File: config.mk
export PLATFORM = asap7
export DESIGN_NAME = la_clkor4_ctrl
export DESIGN_NICKNAME = d
export VERILOG_FILES = /design/src/rtl/la_clkor4_ctrl_pkg.sv /design/src/rtl/la_clkor4_ctrl_cnt.sv /design/src/rtl/la_clkor4_ctrl.sv
export SDC_FILE = /design/constraint.sdc
export NUM_CORES = 1
export LEC_CHECK = 0
export BUFFER_PORTS_ARGS = -buffer_cell BUFx2_ASAP7_75t_R
export CELL_PAD_IN_SITES_DETAIL_PLACEMENT = 2
export CELL_PAD_IN_SITES_GLOBAL_PLACEMENT = 2
export CORE_ASPECT_RATIO = 1.5
export CORE_MARGIN = 0.75
export CORE_UTILIZATION = 37
export CORNER = BC
export DETAILED_ROUTE_END_ITERATION = 8
export PLACE_DENSITY_LB_ADDON = 0.1
export SLEW_MARGIN = 20
export SYNTH_ARGS = -nofsm -noshare
export SYNTH_HDL_FRONTEND = slang
export SYNTH_SLANG_ARGS = --single-unit
File: constraint.sdc
# times in ps, capacitances in fF
create_clock -name clk -period 215 [get_ports clk]
set_input_delay 43 -clock clk [delete_from_list [all_inputs] [get_ports clk]]
set_output_delay 43 -clock clk [all_outputs]
set_load 2 [all_outputs]
File: src/rtl/la_clkor4_ctrl_pkg.sv
// rtl/la_clkor4_ctrl_pkg.sv - shared types, constants and helpers for the clock-OR enable sequencer
// Purpose: state encoding, counter width and the one-hot decode used by the top and the counter.
// Ports: none (package).
package la_clkor4_ctrl_pkg;

  localparam int CNT_W = 8;

  typedef enum logic [1:0] {
    OFF    = 2'd0,
    ON     = 2'd1,
    DRAIN  = 2'd2,
    SETTLE = 2'd3
  } state_t;

  function automatic logic [3:0] onehot4(input logic [1:0] idx);
    onehot4 = 4'b0001 << idx;
  endfunction

endpackage

File: src/rtl/la_clkor4_ctrl_cnt.sv
// rtl/la_clkor4_ctrl_cnt.sv - loadable down-counter with zero flag for drain/settle timing
// Purpose: one counter serves both the drain and the settle interval; it saturates at zero.
// Ports:
//   clk      in   control clock
//   reset    in   synchronous active-high reset (loads RST_VAL)
//   load     in   load load_val this cycle (takes priority over decrement)
//   load_val in   CNT_W value to load
//   zero     out  counter currently holds zero
module la_clkor4_ctrl_cnt
  import la_clkor4_ctrl_pkg::*;
#(
  parameter             PROP    = "DEFAULT",
  parameter logic [CNT_W-1:0] RST_VAL = '0
) (
  input  logic             clk,
  input  logic             reset,
  input  logic             load,
  input  logic [CNT_W-1:0] load_val,
  output logic             zero
);

  logic [CNT_W-1:0] cnt_q;

  always_ff @(posedge clk) begin
    if (reset) begin
      cnt_q <= RST_VAL;
    end else if (load) begin
      cnt_q <= load_val;
    end else if (!zero) begin
      cnt_q <= cnt_q - CNT_W'(1);
    end
  end

  // Cell-mapped builds may substitute a library zero detect; behaviour is the same.
  if (PROP == "DEFAULT") begin : g_zero_std
    assign zero = (cnt_q == '0);
  end else begin : g_zero_cell
    assign zero = ~|cnt_q;
  end

endmodule

File: src/rtl/la_clkor4_ctrl.sv
// rtl/la_clkor4_ctrl.sv - break-before-make sequencer for four clock-gate enables feeding a clock OR
// Purpose: at most one enable high; every switch drops all enables for a drain interval, then
//   raises the new enable and waits a settle interval before reporting active.
// Optional: define LA_CLKOR4_CTRL_ACK_EN to add gate enable feedback (en_ack) and a sticky ack_err.
// Ports:
//   clk       in   always-on control clock
//   reset     in   synchronous active-high reset
//   req_valid in   switch request valid
//   req_ready out  request accepted when req_valid & req_ready (OFF/ON only)
//   req_sel   in   requested source index
//   req_off   in   request all sources off (req_sel ignored)
//   en        out  clock-gate enables, one-hot or zero
//   cur_sel   out  current or last selected source
//   active    out  selected source enabled and settled
//   busy      out  switch in progress
//   en_ack    in   (ACK_EN) gate enable feedback, synchronized to clk
//   ack_err   out  (ACK_EN) sticky: a non-selected gate acknowledged while ON
module la_clkor4_ctrl
  import la_clkor4_ctrl_pkg::*;
#(
  parameter     PROP          = "DEFAULT",
  parameter int DRAIN_CYCLES  = 4,
  parameter int SETTLE_CYCLES = 2,
  parameter int RESET_SEL     = 0,
  parameter int RESET_ON      = 0
) (
  input  logic       clk,
  input  logic       reset,
  input  logic       req_valid,
  output logic       req_ready,
  input  logic [1:0] req_sel,
  input  logic       req_off,
  output logic [3:0] en,
  output logic [1:0] cur_sel,
  output logic       active,
  output logic       busy
`ifdef LA_CLKOR4_CTRL_ACK_EN
  ,
  input  logic [3:0] en_ack,
  output logic       ack_err
`endif
);

  localparam logic [CNT_W-1:0] DRAIN_LD  = DRAIN_CYCLES[CNT_W-1:0];
  localparam logic [CNT_W-1:0] SETTLE_LD = SETTLE_CYCLES[CNT_W-1:0];
  localparam logic [1:0]       RST_SEL   = RESET_SEL[1:0];
  localparam bit               RST_ON    = (RESET_ON != 0);
  localparam state_t           RST_STATE = RST_ON ? SETTLE : OFF;
  localparam logic [3:0]       RST_EN    = RST_ON ? onehot4(RST_SEL) : 4'b0000;
  localparam logic [CNT_W-1:0] RST_CNT   = RST_ON ? SETTLE_LD : '0;

  state_t           state_q, state_d;
  logic [1:0]       target_q, target_d;
  logic             off_q, off_d;
  logic [1:0]       cur_sel_d;
  logic [3:0]       en_d;
  logic             cnt_load;
  logic [CNT_W-1:0] cnt_val;
  logic             cnt_zero;
  logic             drain_ok;
  logic             settle_ok;
  logic             accept;

  assign accept = req_valid && req_ready;

`ifdef LA_CLKOR4_CTRL_ACK_EN
  // The gates must confirm they are really off / really on before moving on.
  assign drain_ok  = (en_ack == 4'b0000);
  assign settle_ok = en_ack[cur_sel];
`else
  assign drain_ok  = 1'b1;
  assign settle_ok = 1'b1;
`endif

  la_clkor4_ctrl_cnt #(
    .PROP    (PROP),
    .RST_VAL (RST_CNT)
  ) u_cnt (
    .clk      (clk),
    .reset    (reset),
    .load     (cnt_load),
    .load_val (cnt_val),
    .zero     (cnt_zero)
  );

  always_comb begin
    state_d   = state_q;
    target_d  = target_q;
    off_d     = off_q;
    cur_sel_d = cur_sel;
    en_d      = en;
    cnt_load  = 1'b0;
    cnt_val   = '0;
    unique case (state_q)
      OFF: begin
        // An off request while already off is a no-op.
        if (accept && !req_off) begin
          target_d  = req_sel;
          cur_sel_d = req_sel;
          en_d      = onehot4(req_sel);
          cnt_load  = 1'b1;
          cnt_val   = SETTLE_LD;
          state_d   = SETTLE;
        end
      end
      ON: begin
        if (accept && (req_off || (req_sel != cur_sel))) begin
          en_d     = 4'b0000;
          target_d = req_sel;
          off_d    = req_off;
          cnt_load = 1'b1;
          cnt_val  = DRAIN_LD;
          state_d  = DRAIN;
        end
      end
      DRAIN: begin
        if (cnt_zero && drain_ok) begin
          if (off_q) begin
            state_d = OFF;
          end else begin
            en_d      = onehot4(target_q);
            cur_sel_d = target_q;
            cnt_load  = 1'b1;
            cnt_val   = SETTLE_LD;
            state_d   = SETTLE;
          end
        end
      end
      SETTLE: begin
        if (cnt_zero && settle_ok) begin
          state_d = ON;
        end
      end
    endcase
  end

  // Status outputs are registered from the next state so they line up with en.
  always_ff @(posedge clk) begin
    if (reset) begin
      state_q   <= RST_STATE;
      target_q  <= RST_SEL;
      off_q     <= 1'b0;
      cur_sel   <= RST_SEL;
      en        <= RST_EN;
      active    <= 1'b0;
      busy      <= RST_ON;
      req_ready <= !RST_ON;
    end else begin
      state_q   <= state_d;
      target_q  <= target_d;
      off_q     <= off_d;
      cur_sel   <= cur_sel_d;
      en        <= en_d;
      active    <= (state_d == ON);
      busy      <= (state_d == DRAIN) || (state_d == SETTLE);
      req_ready <= (state_d == OFF) || (state_d == ON);
    end
  end

`ifdef LA_CLKOR4_CTRL_ACK_EN
  always_ff @(posedge clk) begin
    if (reset) begin
      ack_err <= 1'b0;
    end else if ((state_q == ON) && |(en_ack & ~onehot4(cur_sel))) begin
      ack_err <= 1'b1;
    end
  end
`endif

endmodule

File: asap7_excerpts/config.mk
# Excerpt of asap7/config.mk
# A value set with ?= is a default, which the design's own settings replace.
export DONT_USE_CELLS          = *x1p*_ASAP7* *xp*_ASAP7*
export DONT_USE_CELLS          += SDF* ICG*
export IO_PLACER_H             ?= M4
export IO_PLACER_V             ?= M5
export PLACE_DENSITY ?= 0.60
export MIN_ROUTING_LAYER       ?= M2
export MIN_CLK_ROUTING_LAYER   ?= M4
export MAX_ROUTING_LAYER       ?= M7
File: asap7_excerpts/tech.lef
# Excerpt of asap7/lef/asap7_tech_1x_201209.lef
LAYER M1
  TYPE ROUTING ;
  DIRECTION VERTICAL ;
  PITCH 0.036 ;
  WIDTH 0.018 ;
END M1
LAYER M2
  TYPE ROUTING ;
  DIRECTION HORIZONTAL ;
  WIDTH 0.018 ;
  PITCH 0.045 0.036 ;
END M2
LAYER M3
  TYPE ROUTING ;
  DIRECTION VERTICAL ;
  PITCH 0.036 ;
  WIDTH 0.018 ;
END M3
LAYER M4
  TYPE ROUTING ;
  DIRECTION HORIZONTAL ;
  PITCH 0.048 ;
  WIDTH 0.024 ;
END M4
LAYER M5
  TYPE ROUTING ;
  DIRECTION VERTICAL ;
  PITCH 0.048 ;
  WIDTH 0.024 ;
END M5
LAYER M6
  TYPE ROUTING ;
  DIRECTION HORIZONTAL ;
  PITCH 0.064 ;
  WIDTH 0.032 ;
END M6
LAYER M7
  TYPE ROUTING ;
  DIRECTION VERTICAL ;
  PITCH 0.064 ;
  WIDTH 0.032 ;
  TYPE ROUTING ;
  DIRECTION VERTICAL ;
END M7
# Excerpt of asap7/lef/asap7sc7p5t_28_R_1x_220121a.lef
SITE asap7sc7p5t
  CLASS CORE ;
  SIZE 0.054 BY 0.270 ;
END asap7sc7p5t
File: asap7_excerpts/setRC.tcl
# Excerpt of asap7/setRC.tcl
# kohm/um and fF/um, for estimates until the routed wires are extracted.
set_layer_rc -layer M2 -resistance 4.62311E-02 -capacitance 1.84542E-01
set_layer_rc -layer M3 -resistance 3.63251E-02 -capacitance 1.53955E-01
set_layer_rc -layer M4 -resistance 2.03083E-02 -capacitance 1.89434E-01
set_layer_rc -layer M5 -resistance 1.93005E-02 -capacitance 1.71593E-01
set_layer_rc -layer M6 -resistance 1.18619E-02 -capacitance 1.76146E-01
set_layer_rc -layer M7 -resistance 1.25311E-02 -capacitance 1.47030E-01
set_wire_rc -signal -resistance 3.23151E-02 -capacitance 1.73323E-01
set_wire_rc -clock -resistance 5.13971E-02 -capacitance 1.44549E-01
File: asap7_excerpts/cells.lib
/* Parts of the Liberty data used for synthesis and timing (excerpt, values as in the source). It
   holds, for a selection of cell families, the type with the most total area after synthesis of the
   first run. It also covers part of the worst setup path after synthesis of the first run. Delay
   tables are given for some arcs of that path. The other tables are samples, cut to their first
   index points. All files have the units and conditions of the first. Other cells, attributes and
   tables are omitted. */
/* asap7/lib/NLDM/asap7sc7p5t_SIMPLE_RVT_FF_nldm_211120.lib.gz */
library (asap7sc7p5t_SIMPLE_RVT_FF_nldm_250407) {
  delay_model : table_lookup;
  capacitive_load_unit (1,ff);
  leakage_power_unit : "1pW";
  time_unit : "1ps";
  voltage_unit : "1V";
  nom_temperature : 0;
  nom_voltage : 0.77;
  operating_conditions (FF_0.77_0) {
    process : 1;
    temperature : 0;
    voltage : 0.77;
  }
  lu_table_template (delay_template_7x7) {
    variable_1 : input_net_transition;
    variable_2 : total_output_net_capacitance;
  }
  cell (AND3x1_ASAP7_75t_R) {
    area : 0.08748;
    cell_leakage_power : 64.4823;
    leakage_power () {
      value : 64.4823;
    }
    pin (Y) {
      direction : output;
      function : "(A * B * C)";
      max_capacitance : 46.08;
    }
    pin (A) {
      direction : input;
      capacitance : 0.653322;
      rise_capacitance : 0.652422;
      fall_capacitance : 0.653322;
    }
    pin (B) {
      direction : input;
      capacitance : 0.612447;
      rise_capacitance : 0.612447;
      fall_capacitance : 0.601276;
    }
    pin (C) {
      direction : input;
      capacitance : 0.645417;
      rise_capacitance : 0.645417;
      fall_capacitance : 0.633478;
    }
  }
  cell (AND5x2_ASAP7_75t_R) {
    area : 0.2916;
    pin (Y) {
      direction : output;
      function : "(A * B * C * D * E)";
      max_capacitance : 368.64;
      timing () {
        related_pin : "D";
        timing_sense : positive_unate;
        timing_type : combinational;
        cell_rise (delay_template_7x7) {
          index_1 ("5, 10, 20, 40, 80, 160, 320");
          index_2 ("5.76, 11.52, 23.04, 46.08, 92.16, 184.32, 368.64");
          values ( \
            "35.7028, 44.7814, 60.9425, 91.6865, 152.499, 273.962, 516.817", \
            "36.7205, 45.7916, 61.9749, 92.7058, 153.518, 274.973, 517.808", \
            "38.3119, 47.3859, 63.571, 94.3073, 155.121, 276.579, 519.412", \
            "40.7251, 49.857, 66.0272, 96.7995, 157.612, 279.085, 521.926", \
            "43.8366, 53.1216, 69.5145, 100.393, 161.228, 282.671, 525.494", \
            "47.8755, 57.3034, 73.8144, 104.893, 165.951, 287.387, 530.262", \
            "51.7123, 61.6117, 78.4196, 109.616, 170.697, 292.464, 535.357" \
          );
        }
      }
    }
    pin (A) {
      direction : input;
      capacitance : 1.08663;
      rise_capacitance : 1.08328;
      fall_capacitance : 1.08663;
    }
    pin (B) {
      direction : input;
      capacitance : 1.0386;
      rise_capacitance : 1.0386;
      fall_capacitance : 1.00759;
    }
    pin (C) {
      direction : input;
      capacitance : 1.07039;
      rise_capacitance : 1.07039;
      fall_capacitance : 1.03911;
    }
    pin (D) {
      direction : input;
      capacitance : 1.03709;
      rise_capacitance : 1.03709;
      fall_capacitance : 1.00225;
    }
    pin (E) {
      direction : input;
      capacitance : 1.02537;
      rise_capacitance : 1.02537;
      fall_capacitance : 0.990492;
    }
  }
  cell (NAND2x1_ASAP7_75t_R) {
    area : 0.08748;
    cell_leakage_power : 73.0228;
    leakage_power () {
      value : 73.0228;
    }
    pin (Y) {
      direction : output;
      function : "(!A) + (!B)";
      max_capacitance : 46.08;
    }
    pin (A) {
      direction : input;
      capacitance : 1.07898;
      rise_capacitance : 1.07898;
      fall_capacitance : 1.04531;
    }
    pin (B) {
      direction : input;
      capacitance : 1.08055;
      rise_capacitance : 1.07894;
      fall_capacitance : 1.08055;
    }
  }
  cell (OR2x6_ASAP7_75t_R) {
    area : 0.17496;
    pin (Y) {
      direction : output;
      function : "(A) + (B)";
      max_capacitance : 184.32;
      timing () {
        related_pin : "B";
        timing_sense : positive_unate;
        timing_type : combinational;
        cell_rise (delay_template_7x7) {
          index_1 ("5, 10, 20, 40, 80, 160, 320");
          index_2 ("2.88, 5.76, 11.52, 23.04, 46.08, 92.16, 184.32");
          values ( \
            "15.4069, 17.2943, 20.4718, 26.0817, 36.654, 57.4855, 98.9958", \
            "16.9818, 18.8689, 22.046, 27.6545, 38.2367, 59.0669, 100.58", \
            "20.0821, 21.959, 25.1245, 30.7344, 41.3148, 62.1505, 103.669", \
            "24.8918, 26.8262, 30.0229, 35.657, 46.2546, 67.1133, 108.627", \
            "31.3128, 33.378, 36.6908, 42.3661, 52.9943, 73.8494, 115.337", \
            "39.7613, 42.0418, 45.6241, 51.3778, 61.9877, 82.7551, 124.287", \
            "50.7297, 53.2773, 57.2194, 63.4344, 74.1421, 94.8632, 136.229" \
          );
        }
      }
    }
    pin (A) {
      direction : input;
      capacitance : 1.11296;
      rise_capacitance : 1.11296;
      fall_capacitance : 1.11205;
    }
    pin (B) {
      direction : input;
      capacitance : 1.10821;
      rise_capacitance : 1.08337;
      fall_capacitance : 1.10821;
    }
  }
}
/* asap7/lib/NLDM/asap7sc7p5t_SEQ_RVT_FF_nldm_220123.lib */
library (asap7sc7p5t_SEQ_RVT_FF_nldm_220123) {
  power_lut_template (passive_power_template_7x1) {
    variable_1 : input_transition_time;
  }
  cell (DFFHQNx1_ASAP7_75t_R) {
    area : 0.2916;
    leakage_power () {
      value : 150.698;
    }
    pin (QN) {
      direction : output;
      function : "IQN";
      max_capacitance : 46.08;
    }
    pin (CLK) {
      direction : input;
      capacitance : 0.52201;
      rise_capacitance : 0.517449;
      fall_capacitance : 0.52201;
      internal_power () {
        when : "(!D * !QN)";
        fall_power (passive_power_template_7x1) {
          index_1 ("5, 10");
          values ( \
            "0.729938, 0.724046" \
          );
        }
      }
    }
    pin (D) {
      direction : input;
      capacitance : 0.62135;
      rise_capacitance : 0.62135;
      fall_capacitance : 0.619256;
    }
    ff (IQN,IQNN) {
      clocked_on : "CLK";
      next_state : "!D";
    }
  }
}
# The excerpt's cells in the synthesized netlist of the first run
[synth_cells_by_type]
columns = ["cell_type", "count", "total_area_um2"]
rows = [
  ["DFFHQNx1", 21, 6.124],
  ["AND3x1", 12, 1.050],
  ["NAND2x1", 9, 0.787],
  ["AND5x2", 2, 0.583],
  ["OR2x6", 1, 0.175],
  ["other types (23)", 77, 7.290],
  ["total", 122, 16.009],
]

# Worst setup path after synthesis of the first run, arc by arc
# Ideal clock, no wire load.
[synth_path_start]
path_type = "register to register"
launch_clk_at_ps = 0.0
[synth_path_arcs]
columns = ["cell_type", "pins", "edge_in_out", "input_transition_ps", "output_load_fF", "arc_delay_ps", "t_out_ps"]
rows = [
  ["DFFHQNx1", "CLK->QN", "rise->rise", 0.0, 4.03, 44.6, 44.6],
  ["AND4x2", "D->Y", "rise->rise", 32.3, 3.76, 33.9, 78.5],
  ["AND5x2", "D->Y", "rise->rise", 19.4, 3.88, 35.3, 113.8],
  ["OR2x6", "B->Y", "rise->rise", 19.4, 4.97, 21.2, 135.0],
  ["AND4x1", "A->Y", "rise->rise", 9.9, 0.57, 19.6, 154.6],
  ["OR2x2", "B->Y", "rise->rise", 9.6, 0.62, 13.6, 168.2],
]
[synth_path_end]
arrival_time_ps = 168.2
t_required_ps = 200.0
slack_ps = 31.8

==> metrics.md, run 1 <==
| Metric | Value |
|---|---|
| Run status | finished, final reports clean |
| GR Util M3 | 15.4% |
| Worst hold path class | in2reg |
| Initial Util | 38.2% |
| Routed wl M3 | 178 microns |
| WL M2 | 119 microns |
| Setup WS pre-CTS | 16.6 ps |
| Routability Congestion | 0.533 |
| FP Rows | 29 |
| Clock transition at path regs | 28 ps |
| Static Leak | 12.1 nW |
| Share of cells above drive strength 1 | 40.0% |
| Residual DRC | 0 |
| H-Tree Depth | 1 |
| Antenna viol nets, final | 0 |
| Die area | 65.6 sq um |
| Post-CTS Setup Bufs | 0 |
| Total track usage | 6.39% |
| Clock Skews | 2.89 ps |
| Ant. Diodes | 0 |
| Period minus WS final | 187 ps |
| Die X | 6.87 microns |
| Post-cts sizing count | 0 |
| Worst r2r src | u_cnt.cnt_q[6]$_SDFFE_PP0P_ |
| Worst setup SP type | flip-flop |
| DPL Wire Length | 255 microns |
| M4 Use GR | 1.31% |
| First-pass GRT wire length | 524 microns |
| Simple-gate area share of the yosys netlist | 34.8% |
| Pin slew with the least headroom to its limit | 60.2 ps |
| Syn nets | 128 |
| First DRT Iteration DRCs | 15 |
| Final worst-path cycle share | 87.0% |
| Cells after Synth | 122 |
| Final hold viol count | 0 |
| Die H | 9.56 microns |
| CTS Root Cell | BUFx2 |
| M2 GRT Util | 11.5% |
| Main combinational cell family by area after synthesis | simple AND/OR/NAND/NOR gates |
| Sequential area share after synthesis | 38.3% |
| Final #Nets | 147 |
| Area Overhead vs Synth | 19.2% |
| Unique masters post-synth | 28 |
| Total number of vias | 1,070 |
| Worst vdd ir | 0.00873 V |
| Ys Warns | 1 |
| IO Count | 15 |
| WL/cell | 1.58 microns |
| Post-synthesis compound-gate area fraction | 14.8% |
| Yosys reg bits | 21 |
| Worst Path Arrival | 216 ps |
| Vias/cell | 5.40 |
| Syn Area/Cell | 0.131 sq um |
| Routed wl M4 | 5 microns |
| Rel. slew slack | 81.2% |
| Final setup violation count | 0 |
| Mapped cell area | 16.0 sq um |
| Vias in the first global route | 1,137 |
| Ys flop type | DFFHQNx1 |
| Max Cap Viol | 0 |
| TNS Setup | 0 ps |
| Pin count of the biggest net entering global routing | 14 |
| XOR/XNOR Fraction of Synth Area | 4.19% |
| CTS tree | built |
| Fmax achieved | 5.35 GHz |
| Required @ worst endpoint | 244 ps |
| Post-CTS Hold Buffers | 0 |
| Critical path class | reg2reg |
| Clock Path Buffers | 2 |
| IO Port Bufs | 14 |
| Power density cells | 33,600 mW/mm^2 |
| Worst setup EP type | flip-flop |
| Adder-cell share of the synthesized area | 0% |
| Post-synth ARST share | 0% |
| Grt ovf | 0 |
| Core Area | 41.9 sq um |
| Hold Crit Start | reset |
| Crit-path max FO | 6 |
| Drt first pass iters | 2 |
| Final Power | 641 uW |
| Worst setup path startpoint | u_cnt.cnt_q[6]$_SDFFE_PP0P_ |
| TritonCTS Buffers | 3 |
| Worst skew pair latency | 36 ps |
| Final Worst Setup Slack | 28.0 ps |
| RSZ-0062 raised after global routing | no |
| Clk sink count | 21 |
| Most used routing layer | M3 |
| Max Slew Vio Count | 0 |
| Detailed Route WL | 313 microns |
==> registers in the layout (all words and copies together) (netlist names) <==
signal	cells
req_ready	1
off_q	1
busy	1
active	1
state_q	1
target_q	2
cur_sel	2
en	4
u_cnt.cnt_q	8
==> logic make-up after synthesis <==
group,count (synthesis)
and+or+nand+nor,54
buffers and inverters,22
AOI/OAI and AO/OA,21
DFF,21
xor gates and xnor gates,4
==> layout make-up <==
cell class              count  area, sq um
multi-input cells          79         8.60
fillers                   271         22.8
well taps                  58         1.69
flip-flops and latches     21         6.12
inverters                  18        0.846
repair buffers             18         1.37
clock buffers               4        0.452
==> placed cells by master, fill, tap and decap left out, types with 5 or more instances in the layout <==
master    instances
AND3x1           12
AND4x1            6
AOI21x1           6
BUFx2            17
DFFHQNx1         21
INVx1            15
NAND2x1           9
NOR2x1            6
OA211x2           5
OR2x2             5
==> where the power goes <==
part           switching (mW)  internal, mW
Combinational           0.156         0.142
Clock                  0.0484        0.0505
Sequential             0.0311         0.212
Total                   0.236         0.405
==> synthesized netlist by cell type (2+ instances only) <==
| master | number | area share (%) |
|---|---|---|
| OA21x2 | 4 | 2.6 |
| OA211x2 | 5 | 3.6 |
| AO21x1 | 3 | 1.6 |
| AND3x2 | 2 | 1.3 |
| INVx1 | 15 | 4.1 |
| BUFx6f | 2 | 1.8 |
| XNOR2x1 | 2 | 2.2 |
| INVx2 | 2 | 0.73 |
| OR2x2 | 5 | 2.7 |
| AND5x2 | 2 | 3.6 |
| NAND2x1 | 9 | 4.9 |
| AND2x2 | 4 | 2.2 |
| BUFx2 | 2 | 0.91 |
| AND3x1 | 12 | 6.6 |
| AOI21x1 | 6 | 4.4 |
| AND4x1 | 6 | 3.8 |
| DFFHQNx1 | 21 | 38 |
| NOR2x1 | 6 | 3.3 |
| OAI21x1 | 2 | 1.5 |
| AND2x4 | 2 | 1.8 |
| XNOR2x2 | 2 | 2.0 |
| AND4x2 | 2 | 1.5 |
==> critical path: stages (launching register included) <==
cell	delay, ps
DFFHQNx1	51
AND4x1	25
AND5x2	28
AOI211x1	30
AND2x4	24
AND3x2	20
==> per-layer routing <==
layer	part of all wire, %	vias up
M1	-	442
M2	38	591
M3	57	24
M4	1.6	13
M5	2.9	0
M6	0	0
M7	0	-
==> final timing paths <==
| kind | end | slack, ps | depth (start not counted) |
|---|---|---|---|
| setup / recovery | u_cnt.cnt_q[7]$_SDFFE_PP0P_ | 28 | 5 |
| hold / removal | u_cnt.cnt_q[2]$_SDFFE_PP0P_ | 18 | 2 |
| setup reg to reg | u_cnt.cnt_q[7]$_SDFFE_PP0P_ | 28 | 5 |
| hold reg to reg | u_cnt.cnt_q[7]$_SDFFE_PP0P_ | 47 | 2 |
==> through the flow <==
step	cell area (sq um)	util (%)	std cells	hold slack, ps
after detailed placement	18.6	44.5	194	46.2
after floorplan	16.0	-	122	42.6
after global placement	18.6	44.5	194	43.8
final	19.1	45.6	198	18.4
after global routing	19.1	45.6	198	17.6
after CTS	19.1	45.6	198	18.5
(Power assumes the default switching activity.)
==> inputs of run 2 (changes only) <==
CORE_UTILIZATION = 38   (was 37)
SYNTH_HIERARCHICAL = 1   (was default)
SYNTH_MINIMUM_KEEP_SIZE = 0   (was default)
==> run 2 against run 1 <==
Against the previous run: maximum frequency fell by 9.6%; clock power barely moved; cell count is 18% higher; cell area up 17%; sequential cell count is the same; non-clock buffer count grew 16; hold slack better by 4.8 ps.
==> metrics.md, run 2 <==
| Metric | Value |
|---|---|
| Run status | finished, final reports clean |
| Worst skew pair latency | 36 ps |
| Largest stage delay on the critical path | 45 ps |
| Final Util | 50.2% |
| Cells after Synth | 136 |
| Post-synth ARST share | 0% |
| Die H | 9.84 microns |
| Clk sink count | 21 |
| Final Worst Setup Slack | 8.28 ps |
| Most common cell after layout, fill and taps aside | DFFHQNx1 |
| First-pass GRT wire length | 607 microns |
| CP max stage cell | DFFHQNx1 |
| Total number of vias | 1,273 |
| Non-Filler Instances | 233 |
| Max Cap Viol | 0 |
| Most frequent cells after synthesis | DFFHQNx1, INVx1, OA21x2, AND2x2, NAND2x1 |
| WL/cell | 1.56 microns |
| Worst r2r src | u_cnt/cnt_q[7]$_SDFFE_PP0P_ |
| Power density cells | 35,100 mW/mm^2 |
| Grt ovf | 0 |
| CTS Root Cell | BUFx2 |
| Ys Warns | 33 |
| Worst setup path startpoint | u_cnt/cnt_q[7]$_SDFFE_PP0P_ |
| Vias/cell | 5.46 |
| Worst setup EP type | flip-flop |
| Worst setup SP type | flip-flop |
| Antenna viol nets, final | 0 |
| Final #Nets | 180 |
| Register area | 6.14 sq um |
| Hold Crit Start | reset |
| Multi-input logic area | 9.77 sq um |
| Critical path, cell by cell | AND4x2 > AND2x4 > AND4x2 > OAI22x1 > INVx4 > INVx5 > NAND3x1 > AND5x1 |
| Rel. slew slack | 83.7% |
| Die area | 69.5 sq um |
| Final worst-path cycle share | 96.1% |
| Total track usage | 6.88% |
| Clock transition at path regs | 30 ps |
| Max Slew Vio Count | 0 |
| FP Rows | 30 |
| Clock Path Buffers | 2 |
| Pin count of the biggest net entering global routing | 13 |
| Final hold viol count | 0 |
| Area leader, netlist | DFFHQNx1 |
| Drt first pass iters | 2 |
| Required @ worst endpoint | 241 ps |
| Worst hold path class | in2reg |
| Final setup violation count | 0 |
| Vias in the first global route | 1,386 |
| IO Count | 15 |
| CTS tree | built |
| Core Area | 44.6 sq um |
| Setup WS pre-CTS | 2.23 ps |
| Most frequent cell on the critical path | AND4x2 |
| Yosys reg bits | 21 |
| Synth area leaders | DFFHQNx1, OA21x2, INVx1 |
| Initial Util | 39.5% |
| Fmax achieved | 4.84 GHz |
| Ys flop type | DFFHQNx1 |
| Worst Path Arrival | 232 ps |
| Unique masters post-synth | 36 |
| Ant. Diodes | 0 |
| TritonCTS Buffers | 3 |
| TNS Setup | 0 ps |
| Biggest regs | u_cnt/cnt_q (8), en (4) |
| Period minus WS final | 207 ps |
| Clock Skews | 3.75 ps |
| Mapped cell area | 17.6 sq um |
| Number of flip-flops in the largest register | 8 |
| Syn Area/Cell | 0.130 sq um |
| Detailed Route WL | 363 microns |
| Cell Count Post-Placement | 226 |
| Static Leak | 14.0 nW |
| Design area | 22.4 sq um |
| H-Tree Depth | 1 |
| Synth top area share | 34.7% |
| Residual DRC | 0 |
| Worst vdd ir | 0.0118 V |
| Area Overhead vs Synth | 27.0% |
| DPL Wire Length | 304 microns |
| Die X | 7.06 microns |
| Most frequent cells in the layout | DFFHQNx1, INVx1, BUFx3, BUFx2, OA21x2 |
| Biggest register | u_cnt/cnt_q |
| Routability Congestion | 0.496 |
| Share of cells above drive strength 1 | 44.5% |
| Most common cell in the netlist | DFFHQNx1 |
| Dpl cell area | 21.7 sq um |
| First DRT Iteration DRCs | 15 |
| Crit-path max FO | 8 |
| RSZ-0062 raised after global routing | no |
| Pin slew with the least headroom to its limit | 52.3 ps |
| Fill cell count | 321 |
| Sequential area share after synthesis | 34.7% |
| Post-CTS Hold Buffers | 0 |
| IO Port Bufs | 14 |
| Critical path class | reg2reg |
[run 2: cell types whose count changed after synthesis, moves of 3 or more]
| cell | delta |
|---|---|
| OA21x2 | +7 |
| INVx1 | +5 |
| AOI21x1 | -3 |
| AND2x2 | +3 |
| AND3x1 | -8 |
| NAND3x1 | +4 |
| AOI211x1 | +3 |
| OR2x2 | -3 |
[run 2: final timing paths]
| check | cells after the start | endpoint | slack (ps) |
|---|---|---|---|
| max | 8 | u_cnt/cnt_q[3]$_SDFFE_PP0P_ | 8 |
| min | 2 | u_cnt/cnt_q[2]$_SDFFE_PP0P_ | 23 |
| max reg2reg | 8 | u_cnt/cnt_q[3]$_SDFFE_PP0P_ | 8 |
| min reg2reg | 2 | en[3]$_SDFFE_PP0P_ | 43 |
[run 2: timing repair]
item / in CTS / in global routing
gates cloned: 0 / 0
gates resized for setup: 0 / 1
setup endpoints to repair: 1 / 1
hold endpoints to repair: 0 / 0
setup buffers: 1 / 2
pin swaps: 0 / 2
[run 2: layer usage]
layer / wire length (microns) / GRT usage, % / vias to the layer above
M6: 0 / 0 / 0
M5: 10 / 2.28 / 0
M2: 123 / 11.2 / 701
M4: 11 / 1.57 / 14
M1: - / - / 526
M7: 0 / 0 / -
M3: 218 / 17.5 / 32
[run 2: cells by family after synthesis]
group | synth area share (%)
simple gates | 29.0
compound gates | 21.8
buf+inv | 10.3
flops | 34.7
xor+xnor | 3.89
other cells | 0.248
[run 2: final cells by class]
cell class	count	share of cell area, %
Tie cell	6	1.17
Clock buffer	4	2.02
Timing Repair Buffer	34	12.6
Multi-Input combinational cell	85	43.6
Sequential cell	21	27.4
Inverter	23	5.34
Tap cell	60	7.81
[run 2: critical path, delay by kind of cell, from the launching register on]
family	cells	cell delay, ps
compound gates	1	15
buf+inv	2	24
flops	1	45
simple gates	5	111
[run 2: power breakdown]
group / leakage, nW / switching, mW / internal (mW) / total (mW)
Clock: 0.359 / 0.0496 / 0.0506 / 0.100
Combinational: 10.2 / 0.221 / 0.221 / 0.442
Sequential: 3.42 / 0.0271 / 0.218 / 0.245
[run 2: stage by stage]
stage | hold slack (ps) | power [mW]
floorplan | 37.7 | 0.598
global placement | 42.7 | 0.677
detailed placement | 42.0 | 0.683
CTS | 23.1 | 0.783
global route | 23.6 | 0.816
finish | 23.2 | 0.787
==> inputs of run 3 (changes only) <==
CORE_ASPECT_RATIO = default   (was 1.5)
==> run 3 against run 2 <==
Against the previous run: combinational power shrank 2%; power is 4.1% lower; utilization fell by 3.1 points; global-route usage hardly changed; critical path type unchanged; largest power group unchanged.
==> metrics.md, run 3 (synthesis gave the netlist of run 2 again) <==
| Metric | Value |
|---|---|
| Clk sink count | 21 |
| Final #Nets | 175 |
| Routed wl M3 | 181 microns |
| Clock network fraction of total power | 9.6% |
| First-pass GRT wire length | 585 microns |
| Final setup violation count | 0 |
| Grt ovf | 0 |
| Final worst-path cycle share | 97.9% |
| FP Rows | 25 |
| NetSw | 300 uW |
| Rel. slew slack | 80.9% |
| WL/cell | 1.66 microns |
| Most common cell after layout, fill and taps aside | DFFHQNx1 |
| Final hold viol count | 0 |
| Detailed Route WL | 361 microns |
| Power density cells | 34,800 mW/mm^2 |
| DPL Wire Length | 280 microns |
| CTS tree | built |
| Clock Skews | 3.53 ps |
| Core Area | 45.9 sq um |
| Residual DRC | 0 |
| Routability Congestion | 0.500 |
| Static Leak | 13.5 nW |
| Worst skew pair latency | 35 ps |
| Non-Filler Instances | 218 |
| Run status | finished, final reports clean |
| Max Cap Viol | 0 |
| Ant. Diodes | 0 |
| Total track usage | 6.85% |
| Initial Util | 38.4% |
| Crit-path max FO | 6 |
| Fmax achieved | 4.75 GHz |
| Vias in the first global route | 1,296 |
| Total number of vias | 1,268 |
| CTS Root Cell | BUFx2 |
| Switching share of power | 39.8% |
| Worst hold path class | in2reg |
| Worst vdd ir | 0.00479 V |
| Reg power frac | 33.0% |
| First DRT Iteration DRCs | 17 |
| Area Overhead vs Synth | 22.7% |
| Cell Count Post-Placement | 211 |
| IO Count | 15 |
| Share of cells above drive strength 1 | 43.5% |
| Pin slew with the least headroom to its limit | 61.1 ps |
| Die X | 8.31 microns |
| Final Power | 754 uW |
| Drt first pass iters | 4 |
| Post-CTS Hold Buffers | 0 |
| Critical path, cell by cell | AND4x1 > AND2x4 > AND4x2 > OAI22x1 > INVx4 > INVx5 > NAND3x1 > AND5x1 |
| Largest stage delay on the critical path | 49 ps |
| Worst setup EP type | flip-flop |
| Clock transition at path regs | 28 ps |
| Required @ worst endpoint | 243 ps |
| Most frequent cells in the layout | DFFHQNx1, INVx1, BUFx2, BUFx3, OA21x2 |
| Antenna viol nets, final | 0 |
| Max Slew Vio Count | 0 |
| IO Port Bufs | 14 |
| Number of flip-flops in the largest register | 8 |
| TritonCTS Buffers | 3 |
| Biggest regs | u_cnt/cnt_q (8), en (4) |
| Clock Path Buffers | 2 |
| Min Hold Slack | 32.1 ps |
| Die area | 69.1 sq um |
| Internal Power | 454 uW |
| Biggest register | u_cnt/cnt_q |
| Dpl cell area | 20.9 sq um |
| Vias/cell | 5.82 |
| RSZ-0062 raised after global routing | yes |
| Routed wl M4 | 10 microns |
| Combinational power share | 57.4% |
| Critical path class | reg2reg |
| Pin count of the biggest net entering global routing | 12 |
| Period minus WS final | 210 ps |
| Design area | 21.6 sq um |
| H-Tree Depth | 1 |
| CP max stage cell | DFFHQNx1 |
| WL M2 | 160 microns |
| Worst setup SP type | flip-flop |
| Worst Path Arrival | 238 ps |
| Die H | 8.31 microns |
## run 3: cell count changes in the layout (fill, tap and decap cells not counted)
cell / change
BUFx12: -1
BUFx2: +1
NAND3x1: -1
NAND3x2: +1
BUFx3: -5
## run 3: what timing repair did
action                                  CTS  global route
setup buffers                             0             3
hold endpoints to repair                  0             0
resized for setup                         0             2
endpoints found under the setup margin    0             1
## run 3: path summary, 6_finish.rpt
path / depth (start not counted) / start / slack [ps] / to
worst max-delay path: 8 / u_cnt/cnt_q[3]$_SDFFE_PP0P_ / 5 / u_cnt/cnt_q[3]$_SDFFE_PP0P_
worst min register to register: 2 / en[3]$_SDFFE_PP0P_ / 44 / en[3]$_SDFFE_PP0P_
worst min-delay path: 3 / reset / 32 / u_cnt/cnt_q[2]$_SDFFE_PP0P_
worst max register to register: 8 / u_cnt/cnt_q[3]$_SDFFE_PP0P_ / 5 / u_cnt/cnt_q[3]$_SDFFE_PP0P_
## run 3: worst max-delay path: cells and delay by family, from the launching register on
family / cells / cell delay (ps)
AND/OR/NAND/NOR: 5 / 112
flip-flops: 1 / 49
buffers and inverters: 2 / 23
AO/OA/AOI/OAI: 1 / 15
## run 3: area by class of cell
type | instances | area [sq um]
Sequential cell | 21 | 6.14
Fill cell | 325 | 24.3
Tap cell | 50 | 1.46
Multi-Input combinational cell | 85 | 9.90
Tie cell | 6 | 0.262
Clock buffer | 4 | 0.292
Timing Repair Buffer | 29 | 2.39
Inverter | 23 | 1.20
## run 3: metal layers
metal	GRT usage (%)	share of wire (%)	vias to the layer above
M3	14.1	50	27
M4	1.34	2.8	9
M5	1.80	1.9	0
M6	0	0	0
M1	-	-	517
M7	0	0	-
M2	15.7	44	715
## run 3: power groups by stage
| stage | Combinational [mW] | Sequential (mW) | Clock [mW] |
|---|---|---|---|
| 6_report | 0.433 | 0.249 | 0.0721 |
| 3_5_place_dp | 0.411 | 0.257 | 0 |
| 2_1_floorplan | 0.339 | 0.259 | 0 |
| 5_1_grt | 0.451 | 0.252 | 0.0772 |
| 4_1_cts | 0.413 | 0.251 | 0.0736 |
| 3_3_place_gp | 0.406 | 0.257 | 0 |
## run 3: per-stage QoR
stage,setup TNS [ps],util (%),setup WS [ps]
final,0,47.1,4.52
after global routing,-1.02,47.1,-1.02
after CTS,0,46.2,3.22
after detailed placement,0,45.6,3.58
after global placement,0,45.6,6.73
after floorplan,-52.6,-,-15.9
